==> config.mk <==
export PLATFORM = asap7
export DESIGN_NAME = easyaxi_rd_req_buf
export DESIGN_NICKNAME = d
export VERILOG_FILES = /design/src/rtl/easyaxi_pkg.sv /design/src/rtl/easyaxi_onehot_mux.sv /design/src/rtl/easyaxi_rd_req_buf.sv
export SDC_FILE = /design/constraint.sdc
export NUM_CORES = 1
export LEC_CHECK = 0
export BUFFER_PORTS_ARGS = -buffer_cell BUFx4_ASAP7_75t_R
export CAP_MARGIN = 40
export CORE_ASPECT_RATIO = 0.6
export CORE_MARGIN = 1
export CORE_UTILIZATION = 43
export CORNER = TC
export DETAILED_ROUTE_END_ITERATION = 6
export PLACE_DENSITY_LB_ADDON = 0.05
export SLEW_MARGIN = 20
export SYNTH_ARGS = -nofsm -noshare
export SYNTH_HDL_FRONTEND = slang
export SYNTH_HIERARCHICAL = 1
export SYNTH_MINIMUM_KEEP_SIZE = 0
export SYNTH_SLANG_ARGS = --single-unit
export TNS_END_PERCENT = 100
==> constraint.sdc <==
# times in ps, capacitances in fF
create_clock -name clk -period 265 [get_ports clk]
set_input_delay 39.75 -clock clk [delete_from_list [all_inputs] [get_ports clk]]
set_output_delay 39.75 -clock clk [all_outputs]
set_load 0.5 [all_outputs]
==> src/rtl/easyaxi_pkg.sv <==
// Shared definitions for the EasyAXI read-request path: FSM encoding and default widths.
package easyaxi_pkg;

    localparam int DEF_DEEP_NUM   = 8;
    localparam int DEF_ADDR_WIDTH = 32;
    localparam int DEF_LEN_WIDTH  = 8;
    localparam int DEF_ID_WIDTH   = 3;

    typedef enum logic {
        ST_IDLE  = 1'b0,
        ST_ISSUE = 1'b1
    } rd_state_e;

endpackage

==> src/rtl/easyaxi_onehot_mux.sv <==
// One-hot AND-OR multiplexer with a one-hot-to-index encoder for the select vector.
module easyaxi_onehot_mux #(
    parameter int N     = 8,
    parameter int W     = 40,
    parameter int IDX_W = 3
) (
    input  logic [N-1:0]        i_sel,
    input  logic [N-1:0][W-1:0] i_data,
    output logic [W-1:0]        o_data,
    output logic [IDX_W-1:0]    o_idx
);

    always_comb begin
        o_data = '0;
        o_idx  = '0;
        for (int k = 0; k < N; k++) begin
            if (i_sel[k]) begin
                o_data = o_data | i_data[k];
                o_idx  = o_idx | IDX_W'(k);
            end
        end
    end

endmodule

==> src/rtl/easyaxi_rd_req_buf.sv <==
// Read-request buffer feeding the round-robin arbiter; issues the granted slot on AR
// and retires it on the matching R last beat.
module easyaxi_rd_req_buf
    import easyaxi_pkg::*;
#(
    parameter int DEEP_NUM   = DEF_DEEP_NUM,
    parameter int ADDR_WIDTH = DEF_ADDR_WIDTH,
    parameter int LEN_WIDTH  = DEF_LEN_WIDTH,
    parameter int ID_WIDTH   = DEF_ID_WIDTH
) (
    input  logic                  clk,
    input  logic                  rst_n,
    input  logic                  req_valid,
    output logic                  req_ready,
    input  logic [ADDR_WIDTH-1:0] req_addr,
    input  logic [LEN_WIDTH-1:0]  req_len,
    output logic [DEEP_NUM-1:0]   queue_o,
    output logic                  sche_en_o,
    input  logic [DEEP_NUM-1:0]   pointer_i,
    output logic                  axi_mst_arvalid,
    input  logic                  axi_mst_arready,
    output logic [ADDR_WIDTH-1:0] axi_mst_araddr,
    output logic [LEN_WIDTH-1:0]  axi_mst_arlen,
    output logic [ID_WIDTH-1:0]   axi_mst_arid,
    input  logic                  axi_mst_rvalid,
    input  logic                  axi_mst_rready,
    input  logic                  axi_mst_rlast,
    input  logic [ID_WIDTH-1:0]   axi_mst_rid
);

    localparam int PW = ADDR_WIDTH + LEN_WIDTH;

    rd_state_e r_state, w_state_nxt;

    logic [DEEP_NUM-1:0]   r_valid;
    logic [DEEP_NUM-1:0]   r_issued;
    logic [ADDR_WIDTH-1:0] r_addr [DEEP_NUM];
    logic [LEN_WIDTH-1:0]  r_len  [DEEP_NUM];

    logic [DEEP_NUM-1:0]         w_queue;
    logic [DEEP_NUM-1:0]         w_empty;
    logic [DEEP_NUM-1:0]         w_alloc_oh;
    logic [DEEP_NUM-1:0]         w_free_oh;
    logic [DEEP_NUM-1:0]         w_set_iss;
    logic                        w_req_fire;
    logic                        w_ar_fire;
    logic                        w_r_done;
    logic                        w_arvalid;
    logic                        w_sche_en;
    logic [DEEP_NUM-1:0][PW-1:0] w_payload;
    logic [PW-1:0]               w_sel_payload;
    logic [ID_WIDTH-1:0]         w_sel_idx;

    assign w_queue    = r_valid & ~r_issued;
    assign w_empty    = ~r_valid;
    assign req_ready  = ~(&r_valid);
    assign w_req_fire = req_valid & req_ready;
    // Lowest set bit of the empty mask selects the slot to fill.
    assign w_alloc_oh = w_req_fire ? (w_empty & (~w_empty + DEEP_NUM'(1))) : '0;
    assign w_ar_fire  = w_arvalid & axi_mst_arready;
    assign w_set_iss  = w_ar_fire ? (pointer_i & w_queue) : '0;
    assign w_r_done   = axi_mst_rvalid & axi_mst_rready & axi_mst_rlast;

    always_comb begin
        w_free_oh = '0;
        for (int k = 0; k < DEEP_NUM; k++) begin
            w_free_oh[k] = w_r_done && (axi_mst_rid == ID_WIDTH'(k))
                           && r_valid[k] && r_issued[k];
        end
    end

    always_comb begin
        w_state_nxt = r_state;
        w_sche_en   = 1'b0;
        w_arvalid   = 1'b0;
        case (r_state)
            ST_IDLE: begin
                w_sche_en = |w_queue;
                if (|w_queue) w_state_nxt = ST_ISSUE;
            end
            ST_ISSUE: begin
                if (pointer_i == '0) begin
                    w_state_nxt = ST_IDLE;
                end else begin
                    w_arvalid = 1'b1;
                    if (axi_mst_arready) w_state_nxt = ST_IDLE;
                end
            end
            default: w_state_nxt = ST_IDLE;
        endcase
    end

    always_ff @(posedge clk) begin
        if (!rst_n) begin
            r_state  <= ST_IDLE;
            r_valid  <= '0;
            r_issued <= '0;
        end else begin
            r_state <= w_state_nxt;
            for (int k = 0; k < DEEP_NUM; k++) begin
                if (w_alloc_oh[k]) begin
                    r_valid[k]  <= 1'b1;
                    r_issued[k] <= 1'b0;
                end else if (w_free_oh[k]) begin
                    r_valid[k]  <= 1'b0;
                    r_issued[k] <= 1'b0;
                end else if (w_set_iss[k]) begin
                    r_issued[k] <= 1'b1;
                end
            end
        end
    end

    // Payload storage carries no reset; it is only observed through valid slots.
    always_ff @(posedge clk) begin
        for (int k = 0; k < DEEP_NUM; k++) begin
            if (w_alloc_oh[k]) begin
                r_addr[k] <= req_addr;
                r_len[k]  <= req_len;
            end
        end
    end

    always_comb begin
        for (int k = 0; k < DEEP_NUM; k++) begin
            w_payload[k] = {r_addr[k], r_len[k]};
        end
    end

    easyaxi_onehot_mux #(
        .N     (DEEP_NUM),
        .W     (PW),
        .IDX_W (ID_WIDTH)
    ) u_ar_mux (
        .i_sel  (pointer_i),
        .i_data (w_payload),
        .o_data (w_sel_payload),
        .o_idx  (w_sel_idx)
    );

    assign queue_o         = w_queue;
    assign sche_en_o       = w_sche_en;
    assign axi_mst_arvalid = w_arvalid;
    assign axi_mst_araddr  = w_arvalid ? w_sel_payload[PW-1:LEN_WIDTH] : '0;
    assign axi_mst_arlen   = w_arvalid ? w_sel_payload[LEN_WIDTH-1:0] : '0;
    assign axi_mst_arid    = w_arvalid ? w_sel_idx : '0;

endmodule

==> results by group, run 1 <==
Critical path
  • CP max-delay cell: DFFHQNx2
  • Top cell by count, worst path: OR4x1
  • Worst reg2reg path depth: 5
  • Crit path cell chain: OR4x1, BUFx3, OR4x1, BUFx4f
  • Arr. time, crit path: 290 ps
  • Worst Setup End Kind: primary output
  • Worst Path Required: 225 ps
  • Peak fanout along the critical path: 4
  • Startpoint types: flop
  • Slowest stage delay, CP: 63 ps
  • CP Class: reg -> out
  • R2r setup slk: -41 ps

STA
  • Final min period: 330 ps
  • Max Clk Rate: 3.03 GHz
  • Fin. max-slew vios: 0
  • Clock skew: 8.99 ps
  • Slew HR: 69.8%
  • Period utilization: 125%
  • Worst setup margin: -65.1 ps
  • Worst Max-Slew Pin Slew: 96.7 ps
  • Final Hold Vio Count: 0
  • Final Setup Violations: 288
  • Unrepaired setup endpoints after global routing: yes

Layout
  • Highest-count cells in the layout ignoring fill and taps: INVx1, DFFHQNx1, AO21x1
  • Nets: 2,104
  • Non-Filler Instances: 2,217
  • Area delta synth->final: 23.8%
  • Layout cell share with drive strength beyond 1: 37.5%
  • Ant. Diodes: 0
  • Reg area: 98.3 sq um
  • Fill cells: 2,628
  • Multi-input logic area: 100 sq um

Clocking
  • Clk Latency, worst-skew pair: 90 ps
  • TritonCTS clock tree: done
  • Clock root buffer: BUFx8
  • Htree depth: 1
  • Clock transition at path regs: 17 ps
  • CTS Buf Count: 18
  • Clock Tree Buf Depth: 3
  • Clk sinks: 337

Logic synthesis
  • Sequential share of the synthesized area: 44.9%
  • Most used DFF post-synth: DFFHQNx1
  • Ys async rst share: 0%
  • Syn nets: 1,827
  • Top post-synthesis cells by area: DFFHQNx1, AO22x1, AO21x1
  • FF+latch count, synth: 337
  • Top cell type's share of synthesized area: 44.9%
  • Synth Instances: 1,769
  • Area leader, netlist: DFFHQNx1
  • Unique masters post-synth: 23
  • Post-synthesis cell area: 219 sq um
  • Synthesis Warnings: 33
  • Syn avg cell area: 0.124 sq um

Drt
  • Drt first pass iters: 4
  • 1st-iter DRT viols: 260
  • DRT M2 WL: 2780 microns
  • Vias per std cell: 7.66
  • WL/cell: 2.82 microns
  • M4 WL: 609 microns
  • M3 WL: 2720 microns
  • Vias: 17,000
  • WL final: 6250 microns
  • Top sig layer: M5
  • Routed Antenna Nets: 0
  • DRC viols: 0

Global routing
  • First-pass GRT wire length: 8680 microns
  • Largest net degree at the start of global routing: 31
  • GR Overflow Total: 0
  • Tot GR Track Use: 11.6%
  • Vias in the first global route: 14,400

Die
  • Die Span Y: 19.5 microns
  • Placeable Area: 502 sq um
  • Cell row count: 64
  • Die X: 31.1 microns
  • IO Count: 112
  • Initial Utilization: 43.5%
  • Die area: 606 sq um

Run status
  • Status: finished, violations left
  • Failing checks: setup timing

Job
  • Max Cap Violations: 0

Worst hold path
  • Hold Path Cell Cnt: 3
  • Class of the worst hold path: in -> reg

Power
  • Leakage power: 285 nW
  • VDD IR max: 4.60 mV
  • Total chip power: 3.50 mW
  • Power per cell area: 12,900 nW/um^2

Placement
  • GPL Wtd Cong: 0.561
  • I/O Buffers: 111
  • Dpl hpwl: 3760 microns
  • Placed cell count: 2,009
synthesized netlist by cell type, types with 4 or more instances:
cell type and number:
OR5x1 4, AO21x1 241, OA21x2 96, AO22x1 164, BUFx4f 4, AND3x1 85
BUFx2 84, DFFHQNx1 337, OR4x1 52, NAND2x1 87, AND4x1 11, OR3x1 7
INVx1 346, AND2x2 213, BUFx12f 8, BUFx3 17
power breakdown:
group / total, mW / switching [mW] / leakage (nW) / internal (mW)
Clock: 1.04 / 0.530 / 10.2 / 0.508
Combinational: 0.697 / 0.298 / 199 / 0.400
Sequential: 1.76 / 0.0508 / 76.2 / 1.71
area by class of cell:
class	count	share of cell area [%]
clock buffers	27	2.40
clock inverters	3	0.102
inverters	346	5.73
multi-input cells	971	37.0
flip-flops and latches	337	36.3
well taps	161	1.73
repair buffers	372	16.8
what timing repair did:
action	4_1_cts	5_1_grt
gates resized for setup	238	136
hold buffers	61	19
endpoints found under the hold margin	279	21
pin swaps	43	42
cloned	19	12
setup buffers	58	27
endpoints found under the setup margin	291	283
per-layer routing:
layer	track usage [%]	up-vias
M1	-	6317
M2	31.3	9425
M3	21.4	1099
M4	2.48	131
M5	1.71	0
M6	0	0
M7	0	-
worst max-delay path: cells and delay by family, from the launching register on:
family,cells,cell delay [ps]
simple gates,2,92
buf+inv,2,47
flops,1,63
flip-flops by register name, summed over array words and instances, names as in the netlist:
register  count
r_issued      8
r_addr      256
r_valid       8
r_state       1
r_len        64
kinds of logic after synthesis:
family	after synthesis	share of synthesized area, %
buffers and inverters	461	11.7
AO/OA/AOI/OAI	507	24.3
flip-flops	337	44.9
AND/OR/NAND/NOR	464	19.1
worst paths after layout:
check	start	endpoint
setup reg to reg	r_valid[0]$_SDFFE_PN0P_	r_addr[1][96]$_DFFE_PP_
hold / removal	req_addr[7]	r_addr[0][103]$_DFFE_PP_
hold reg to reg	r_addr[0][56]$_DFFE_PP_	r_addr[0][56]$_DFFE_PP_
setup / recovery	r_valid[0]$_SDFFE_PN0P_	req_ready
through the flow:
stage	hold WS [ps]	worst slack [ps]	TNS [ps]	cell area [sq um]	util, %
2_1_floorplan	47.9	-1.16	-46.5	219	-
3_3_place_gp	64.4	-25.8	-2161	234	46.6
3_5_place_dp	64.4	-27.7	-2398	234	46.6
4_1_cts	0.0279	-68.1	-4702	261	52.1
5_1_grt	0.167	-75.6	-8705	271	53.9
6_report	3.53	-65.1	-6840	271	53.9
(Power assumes the default switching activity.)
==> run 2, diff against run 1 <==
==> constraint.sdc (replaced) <==
# times in ps, capacitances in fF
create_clock -name clk -period 270 [get_ports clk]
set_input_delay 40.5 -clock clk [delete_from_list [all_inputs] [get_ports clk]]
set_output_delay 40.5 -clock clk [all_outputs]
set_load 0.5 [all_outputs]
==> run 2 against run 1 <==
The run still ends with setup timing unresolved. Routed wire length rose by 7.9%. Flip-flop and latch count did not move. Via count rose by 3.1%. Final area rose by 4.6%. Combinational power rose by 1%. Global-route usage fell by 0.19 points. Clock power rose by 5%. Cell count rose by 0.14%. Count of clock-buffer cells in the layout did not move. Setup slack improved by 0.66 ps.
==> results by group, run 2 (same netlist as run 1, synthesis figures left out) <==
Run status
  • Status: finished, violations left
  • Failing checks: setup timing

STA
  • Period utilization: 124%
  • Slew HR: 74.4% (+4.6 points)
  • Final Hold Vio Count: 0 (unchanged)
  • Worst setup margin: -64.4 ps (+0.663 ps)
  • Unrepaired setup endpoints after global routing: yes
  • Worst Max-Slew Pin Slew: 81.9 ps (-14.9 ps)
  • Clock skew: 9.42 ps (+0.431 ps)
  • Max Clk Rate: 2.99 GHz
  • Final Setup Violations: 344 (+19%)
  • Fin. max-slew vios: 0 (unchanged)
  • Final min period: 334 ps

Global routing
  • Vias in the first global route: 14,200 (-1.3%)
  • Tot GR Track Use: 11.5% (-0.19 points)
  • First-pass GRT wire length: 8580 microns (-1.1%)
  • Largest net degree at the start of global routing: 42 (+35%)
  • GR Overflow Total: 0 (unchanged)

Drt
  • WL/cell: 3.04 microns (+7.8%)
  • M4 WL: 791 microns (+30%)
  • DRC viols: 0 (unchanged)
  • M3 WL: 2810 microns (+3.3%)
  • Vias per std cell: 7.88 (+3.0%)
  • 1st-iter DRT viols: 382 (+47%)
  • Vias: 17,500 (+3.1%)
  • Routed Antenna Nets: 0 (unchanged)
  • WL final: 6740 microns (+7.9%)
  • DRT M2 WL: 3020 microns (+8.5%)
  • Drt first pass iters: 6 (+2)

Job
  • Max Cap Violations: 0 (unchanged)

Critical path
  • Worst Path Required: 230 ps (+4 ps)
  • CP Class: reg -> out
  • CP max-delay cell: DFFHQNx1
  • Worst Setup End Kind: primary output
  • Arr. time, crit path: 294 ps (+4 ps)
  • Startpoint types: flop
  • Slowest stage delay, CP: 57 ps (-6 ps)
  • Delay-heaviest family, CP: buffers and inverters
  • CP Buf/Inv Count: 4 (+2)
  • Peak fanout along the critical path: 7 (+3)
  • Crit path cell chain: INVx1, OA21x2, BUFx6f, BUFx12f, AND2x2, BUFx4

Layout
  • Largest Register: r_addr
  • Layout cell share with drive strength beyond 1: 39.0% (+1.5 points)
  • Most common cell after layout, fill and taps aside: DFFHQNx1
  • Max reg flops: 256 (unchanged)
  • Highest-count cells in the layout ignoring fill and taps: DFFHQNx1, INVx1, AO21x1
  • Nets: 2,107 (+0.14%)
  • Largest registers: r_addr: 256 flops, r_len: 64 flops
  • Post-layout instance area: 283 sq um (+4.6%)
  • Area delta synth->final: 29.5%
  • Ant. Diodes: 0 (unchanged)

Clocking
  • Clock root buffer: BUFx8
  • CTS Buf Count: 19 (+1)
  • Clk sinks: 337 (unchanged)
  • Clock transition at path regs: 21 ps (+4 ps)
  • TritonCTS clock tree: done
  • Clk Latency, worst-skew pair: 90 ps (about the same)
  • Clock Tree Buf Depth: 3 (unchanged)
  • Htree depth: 1 (unchanged)

Die
  • IO Count: 112 (unchanged)
  • Die area: 606 sq um (unchanged)
  • Die Span Y: 19.5 microns (unchanged)
  • Die X: 31.1 microns (unchanged)
  • Initial Utilization: 43.5% (unchanged)
  • Placeable Area: 502 sq um (unchanged)
  • Cell row count: 64 (unchanged)

Worst hold path
  • Class of the worst hold path: in -> reg

Placement
  • DP Worst Slack: -14.7 ps (+13.0 ps)
  • Placed cell areas: 234 sq um (+0.12%)
  • Dpl hpwl: 3710 microns (-1.4%)
  • GPL Wtd Cong: 0.575 (+2.5%)
  • I/O Buffers: 111 (unchanged)

Power
  • Leakage power: 320 nW (+12%)
  • Power per cell area: 12,500 nW/um^2 (-3.6%)
  • VDD IR max: 4.93 mV (+7.1%)
## run 2: cell types whose count changed in the layout (fill, tap and decap cells not counted), moves of 28 or more
cell,previous run,this run
AND2x2,166,125
NAND2x2,36,64
BUFx12f,40,74
BUFx2,84,51
NAND2x1,51,23
AND2x4,47,88
## run 2: tightest hold or removal path, delay by kind of cell
family / cells / cell delay [ps]
AO/OA/AOI/OAI: 1 / 23
buffers and inverters: 2 / 44
## run 2: what timing repair did
item                                    in CTS  in global routing
pin swaps                                   23                 70
hold buffers                                43                  6
cloned                                      12                 44
hold endpoints to repair                   249                  8
setup buffers                               27                 60
resized for setup                          172                351
endpoints found under the setup margin     122                322
## run 2: through the flow
step | total power, mW | TNS, ps | util [%] | cells | hold WS (ps)
after floorplan | 2.18 | 0 | - | 1769 | 48.7
after global placement | 2.34 | -454 | 46.6 | 2007 | 64.3
after detailed placement | 2.34 | -633 | 46.6 | 2007 | 64.4
after CTS | 3.45 | -5252 | 50.8 | 2119 | 0.105
after global routing | 3.60 | -15911 | 56.4 | 2220 | -0.0147
final | 3.52 | -14075 | 56.4 | 2220 | 4.04
## run 2: worst paths after layout
kind	start	end	slack [ps]	cells past startpoint
worst max-delay path	r_state$_SDFF_PN0_	axi_mst_araddr[20]	-64	6
worst min-delay path	req_len[3]	r_len[0][27]$_DFFE_PP_	4	3
worst max register to register	r_valid[0]$_SDFFE_PN0P_	r_len[0][31]$_DFFE_PP_	-59	11
worst min register to register	r_addr[0][89]$_DFFE_PP_	r_addr[0][89]$_DFFE_PP_	64	2
## run 2: where the power goes
| part | switching, mW | leakage, nW | total (mW) | internal (mW) |
|---|---|---|---|---|
| registers | 0.0537 | 76.2 | 1.73 | 1.68 |
| clock network | 0.537 | 11.3 | 1.09 | 0.551 |
| logic | 0.301 | 232 | 0.707 | 0.406 |
| total | 0.891 | 320 | 3.52 | 2.63 |
## run 2: metal layers
layer  part of all wire, %  vias to the layer above  GRT usage (%)
M3                      42                     1255           20.2
M6                       0                        0              0
M5                     1.9                        0           1.52
M7                       0                        -              0
M4                      12                      117           2.20
M2                      45                     9802           32.2
M1                       -                     6323              -
## run 2: final cells by class
cell class              instances  area, sq um
flip-flops and latches        337         98.3
inverters                     346         15.6
well taps                     161         4.69
repair buffers                374         53.0
clock inverters                 4        0.437
fillers                      2577          219
clock buffers                  27         7.00
multi-input cells             971          104
==> run 3, diff against run 2 <==
--- a/config.mk
+++ b/config.mk
@@ -5,13 +5,13 @@
 export SDC_FILE = /design/constraint.sdc
 export NUM_CORES = 1
 export LEC_CHECK = 0
-export BUFFER_PORTS_ARGS = -buffer_cell BUFx4_ASAP7_75t_R
 export CAP_MARGIN = 40
 export CORE_ASPECT_RATIO = 0.6
 export CORE_MARGIN = 1
 export CORE_UTILIZATION = 43
 export CORNER = TC
 export DETAILED_ROUTE_END_ITERATION = 6
+export DONT_BUFFER_PORTS = 1
 export PLACE_DENSITY_LB_ADDON = 0.05
 export SLEW_MARGIN = 20
 export SYNTH_ARGS = -nofsm -noshare
==> run 3 against run 2 <==
The flow still finishes with violations (setup timing). Register-to-register slack improved by 7 ps. Largest cell class unchanged. Sequential share of layout area rose by 3.0 points. Cell count fell by 4.1%. Hold slack got worse by 0.96 ps. Clock power barely moved. Sequential power barely moved. Via count fell by 4.8%. Core utilization fell by 4.5 points. Critical path type unchanged. Clock skew fell by 0.81 ps. Highest routed layer unchanged. Setup slack improved by 8.6 ps. Power fell by 3.6%. Global-route usage rose by 0.16 points.
==> results by group, run 3 (same netlist as run 1, synthesis figures left out) <==
Run status
  • Status: finished, violations left
  • Failing checks: setup timing

Critical path
  • Peak fanout along the critical path: 2 (-5)
  • CP max-delay cell: DFFHQNx1
  • FF-to-FF End: r_addr[1][112]$_DFFE_PP_
  • R2r setup slk: -52 ps (+7 ps)
  • Worst Setup End Kind: primary output
  • Critical Path Stages: 6 (unchanged)
  • Worst Path Required: 230 ps (about the same)
  • Delay-heaviest family, CP: simple AND/OR/NAND/NOR gates
  • RR Startpoint: r_valid[2]$_SDFFE_PN0P_
  • Top cell by count, worst path: BUFx3
  • CP Buf/Inv Count: 3 (-1)
  • Arr. time, crit path: 285 ps (-9 ps)
  • Slowest stage delay, CP: 56 ps (about the same)
  • Startpoint types: flop
  • Worst reg2reg path depth: 8 (-3)
  • Crit path cell chain: BUFx3, INVx2, BUFx3, AO22x2, OR5x1, AND2x2
  • CP Class: reg -> out

Worst hold path
  • Hold Path Cell Cnt: 3 (unchanged)
  • Worst hold path startpoint: req_addr[0]
  • Class of the worst hold path: in -> reg
  • Worst hold endpoint: r_addr[1][0]$_DFFE_PP_

Drt
  • WL/cell: 2.93 microns (-3.4%)
  • Drt first pass iters: 4 (-2)
  • Routed Antenna Nets: 0 (unchanged)
  • WL final: 6250 microns (-7.3%)
  • 1st-iter DRT viols: 258 (-32%)
  • DRC viols: 0 (unchanged)
  • Vias: 16,700 (-4.8%)
  • Vias per std cell: 7.82 (-0.74%)

Layout
  • Ant. Diodes: 0 (unchanged)
  • Nets: 2,016 (-4.3%)
  • Largest registers: r_addr: 256 flops, r_len: 64 flops
  • Largest Register: r_addr
  • Area delta synth->final: 19.2%
  • Highest-count cells in the layout ignoring fill and taps: INVx1, DFFHQNx1, AO21x1
  • Most common cell after layout, fill and taps aside: INVx1
  • Max reg flops: 256 (unchanged)
  • Layout cell share with drive strength beyond 1: 36.6% (-2.4 points)
  • Non-Filler Instances: 2,130 (-4.1%)

Global routing
  • Largest net degree at the start of global routing: 46 (+9.5%)
  • Vias in the first global route: 14,200 (-0.19%)
  • GR Overflow Total: 0 (unchanged)
  • Tot GR Track Use: 11.6% (+0.16 points)
  • First-pass GRT wire length: 8650 microns (+0.80%)

STA
  • Clock skew: 8.61 ps (-0.807 ps)
  • Max Clk Rate: 3.07 GHz (+2.6%)
  • Slew HR: 30.7% (-44 points)
  • Fin. max-slew vios: 0 (unchanged)
  • Worst setup margin: -55.9 ps (+8.57 ps)
  • Unrepaired setup endpoints after global routing: yes
  • Final Setup Violations: 261 (-24%)
  • Final Hold Vio Count: 0 (unchanged)
  • Worst Max-Slew Pin Slew: 222 ps (+140 ps)
  • Period utilization: 121% (-3.2 points)
  • Final min period: 326 ps (-8.57 ps)
  • Hold_ws: 3.08 ps (-0.961 ps)

Job
  • Max Cap Violations: 0 (unchanged)

Die
  • Die area: 606 sq um (unchanged)
  • Die X: 31.1 microns (unchanged)
  • Cell row count: 64 (unchanged)
  • Die Span Y: 19.5 microns (unchanged)
  • Placeable Area: 502 sq um (unchanged)
  • Initial Utilization: 43.5% (unchanged)
  • IO Count: 112 (unchanged)

Placement
  • Dpl hpwl: 3300 microns (-11%)
  • I/O Buffers: 0 (-100%)
  • Placed cell count: 1,867 (-7.0%)
  • GPL Wtd Cong: 0.551 (-4.1%)

Power
  • VDD IR max: 6.56 mV (+33%)
  • NetSw: 830 uW (-6.9%)
  • Seq pwr share: 50.8% (+1.7 points)
  • Cell Int Power: 2.57 mW (-2.5%)
  • Total chip power: 3.40 mW (-3.6%)
  • Gate power share: 17.4% (-2.6 points)
  • Clock Power Share: 31.8% (+0.9 points)
  • Fraction of power spent switching nets: 24.4% (-0.87 points)
  • Power per cell area: 13,000 nW/um^2 (+4.7%)
  • Leakage power: 265 nW (-17%)

Clocking
  • Clock transition at path regs: 20 ps (about the same)
  • Htree depth: 1 (unchanged)
  • Clock root buffer: BUFx8
  • Clk Latency, worst-skew pair: 89 ps (about the same)
  • TritonCTS clock tree: done
  • Clk sinks: 337 (unchanged)
  • Clock Tree Buf Depth: 3 (unchanged)
  • CTS Buf Count: 18 (-1)
[run 3: changes by cell type in the layout (fill, tap and decap cells not counted), sizes merged]
cell | previous run | this run
BUF | 401 | 312
INV | 350 | 349
[run 3: power groups by stage]
| stage | clock network [mW] | registers (mW) | logic (mW) |
|---|---|---|---|
| 2_1_floorplan | 0 | 1.77 | 0.414 |
| 3_3_place_gp | 0 | 1.78 | 0.439 |
| 3_5_place_dp | 0 | 1.77 | 0.441 |
| 4_1_cts | 1.08 | 1.73 | 0.578 |
| 5_1_grt | 1.13 | 1.73 | 0.621 |
| 6_report | 1.08 | 1.73 | 0.591 |
[run 3: per-stage QoR]
| stage | instance area (sq um) | worst slack (ps) | TNS [ps] | utilization (%) |
|---|---|---|---|---|
| finish | 261 | -55.9 | -7078 | 51.9 |
| CTS | 250 | -57.0 | -3429 | 49.9 |
| detailed placement | 219 | -6.87 | -188 | 43.6 |
| floorplan | 219 | 1.37 | 0 | - |
| global route | 261 | -66.4 | -8783 | 51.9 |
| global placement | 219 | -4.85 | -56.9 | 43.6 |
[run 3: tightest hold or removal path: cells and delay by family]
family                 cells  cell delay (ps)
AOI/OAI and AO/OA          1               25
buffers and inverters      2               41
[run 3: area by class of cell]
cell class	count	area (sq um)
fillers	2589	241
multi-input cells	971	102
flip-flops and latches	337	98.3
repair buffers	283	32.4
inverters	346	15.5
clock buffers	29	7.23
well taps	161	4.69
clock inverters	2	0.146
repair inverters	1	0.117
[run 3: per-layer routing]
metal / up-vias / wire length [microns] / GRT usage, %
M7: - / 0 / 0
M6: 0 / 0 / 0
M5: 0 / 151 / 1.77
M4: 126 / 668 / 2.79
M3: 1096 / 2610 / 20.7
M2: 9299 / 2820 / 31.6
M1: 6142 / - / -
[run 3: timing repair]
item / in CTS / in global routing
endpoints found under the setup margin: 106 / 324
setup buffers: 50 / 14
pin swaps: 54 / 33
gates resized for setup: 164 / 139
cloned: 16 / 21
endpoints found under the hold margin: 337 / 9
hold buffers: 133 / 6
[run 3: how the worst max path moves through the flow]
stage | slack (ps) | from | to
after detailed placement | -7 | r_valid[0]$_SDFFE_PN0P_ | r_addr[1][81]$_DFFE_PP_
after CTS | -57 | r_valid[2]$_SDFFE_PN0P_ | sche_en_o
after global placement | -5 | r_valid[0]$_SDFFE_PN0P_ | r_len[1][19]$_DFFE_PP_
after floorplan | 1 | r_valid[1]$_SDFFE_PN0P_ | r_addr[1][64]$_DFFE_PP_
final | -56 | r_valid[2]$_SDFFE_PN0P_ | sche_en_o
after global routing | -66 | r_valid[2]$_SDFFE_PN0P_ | sche_en_o
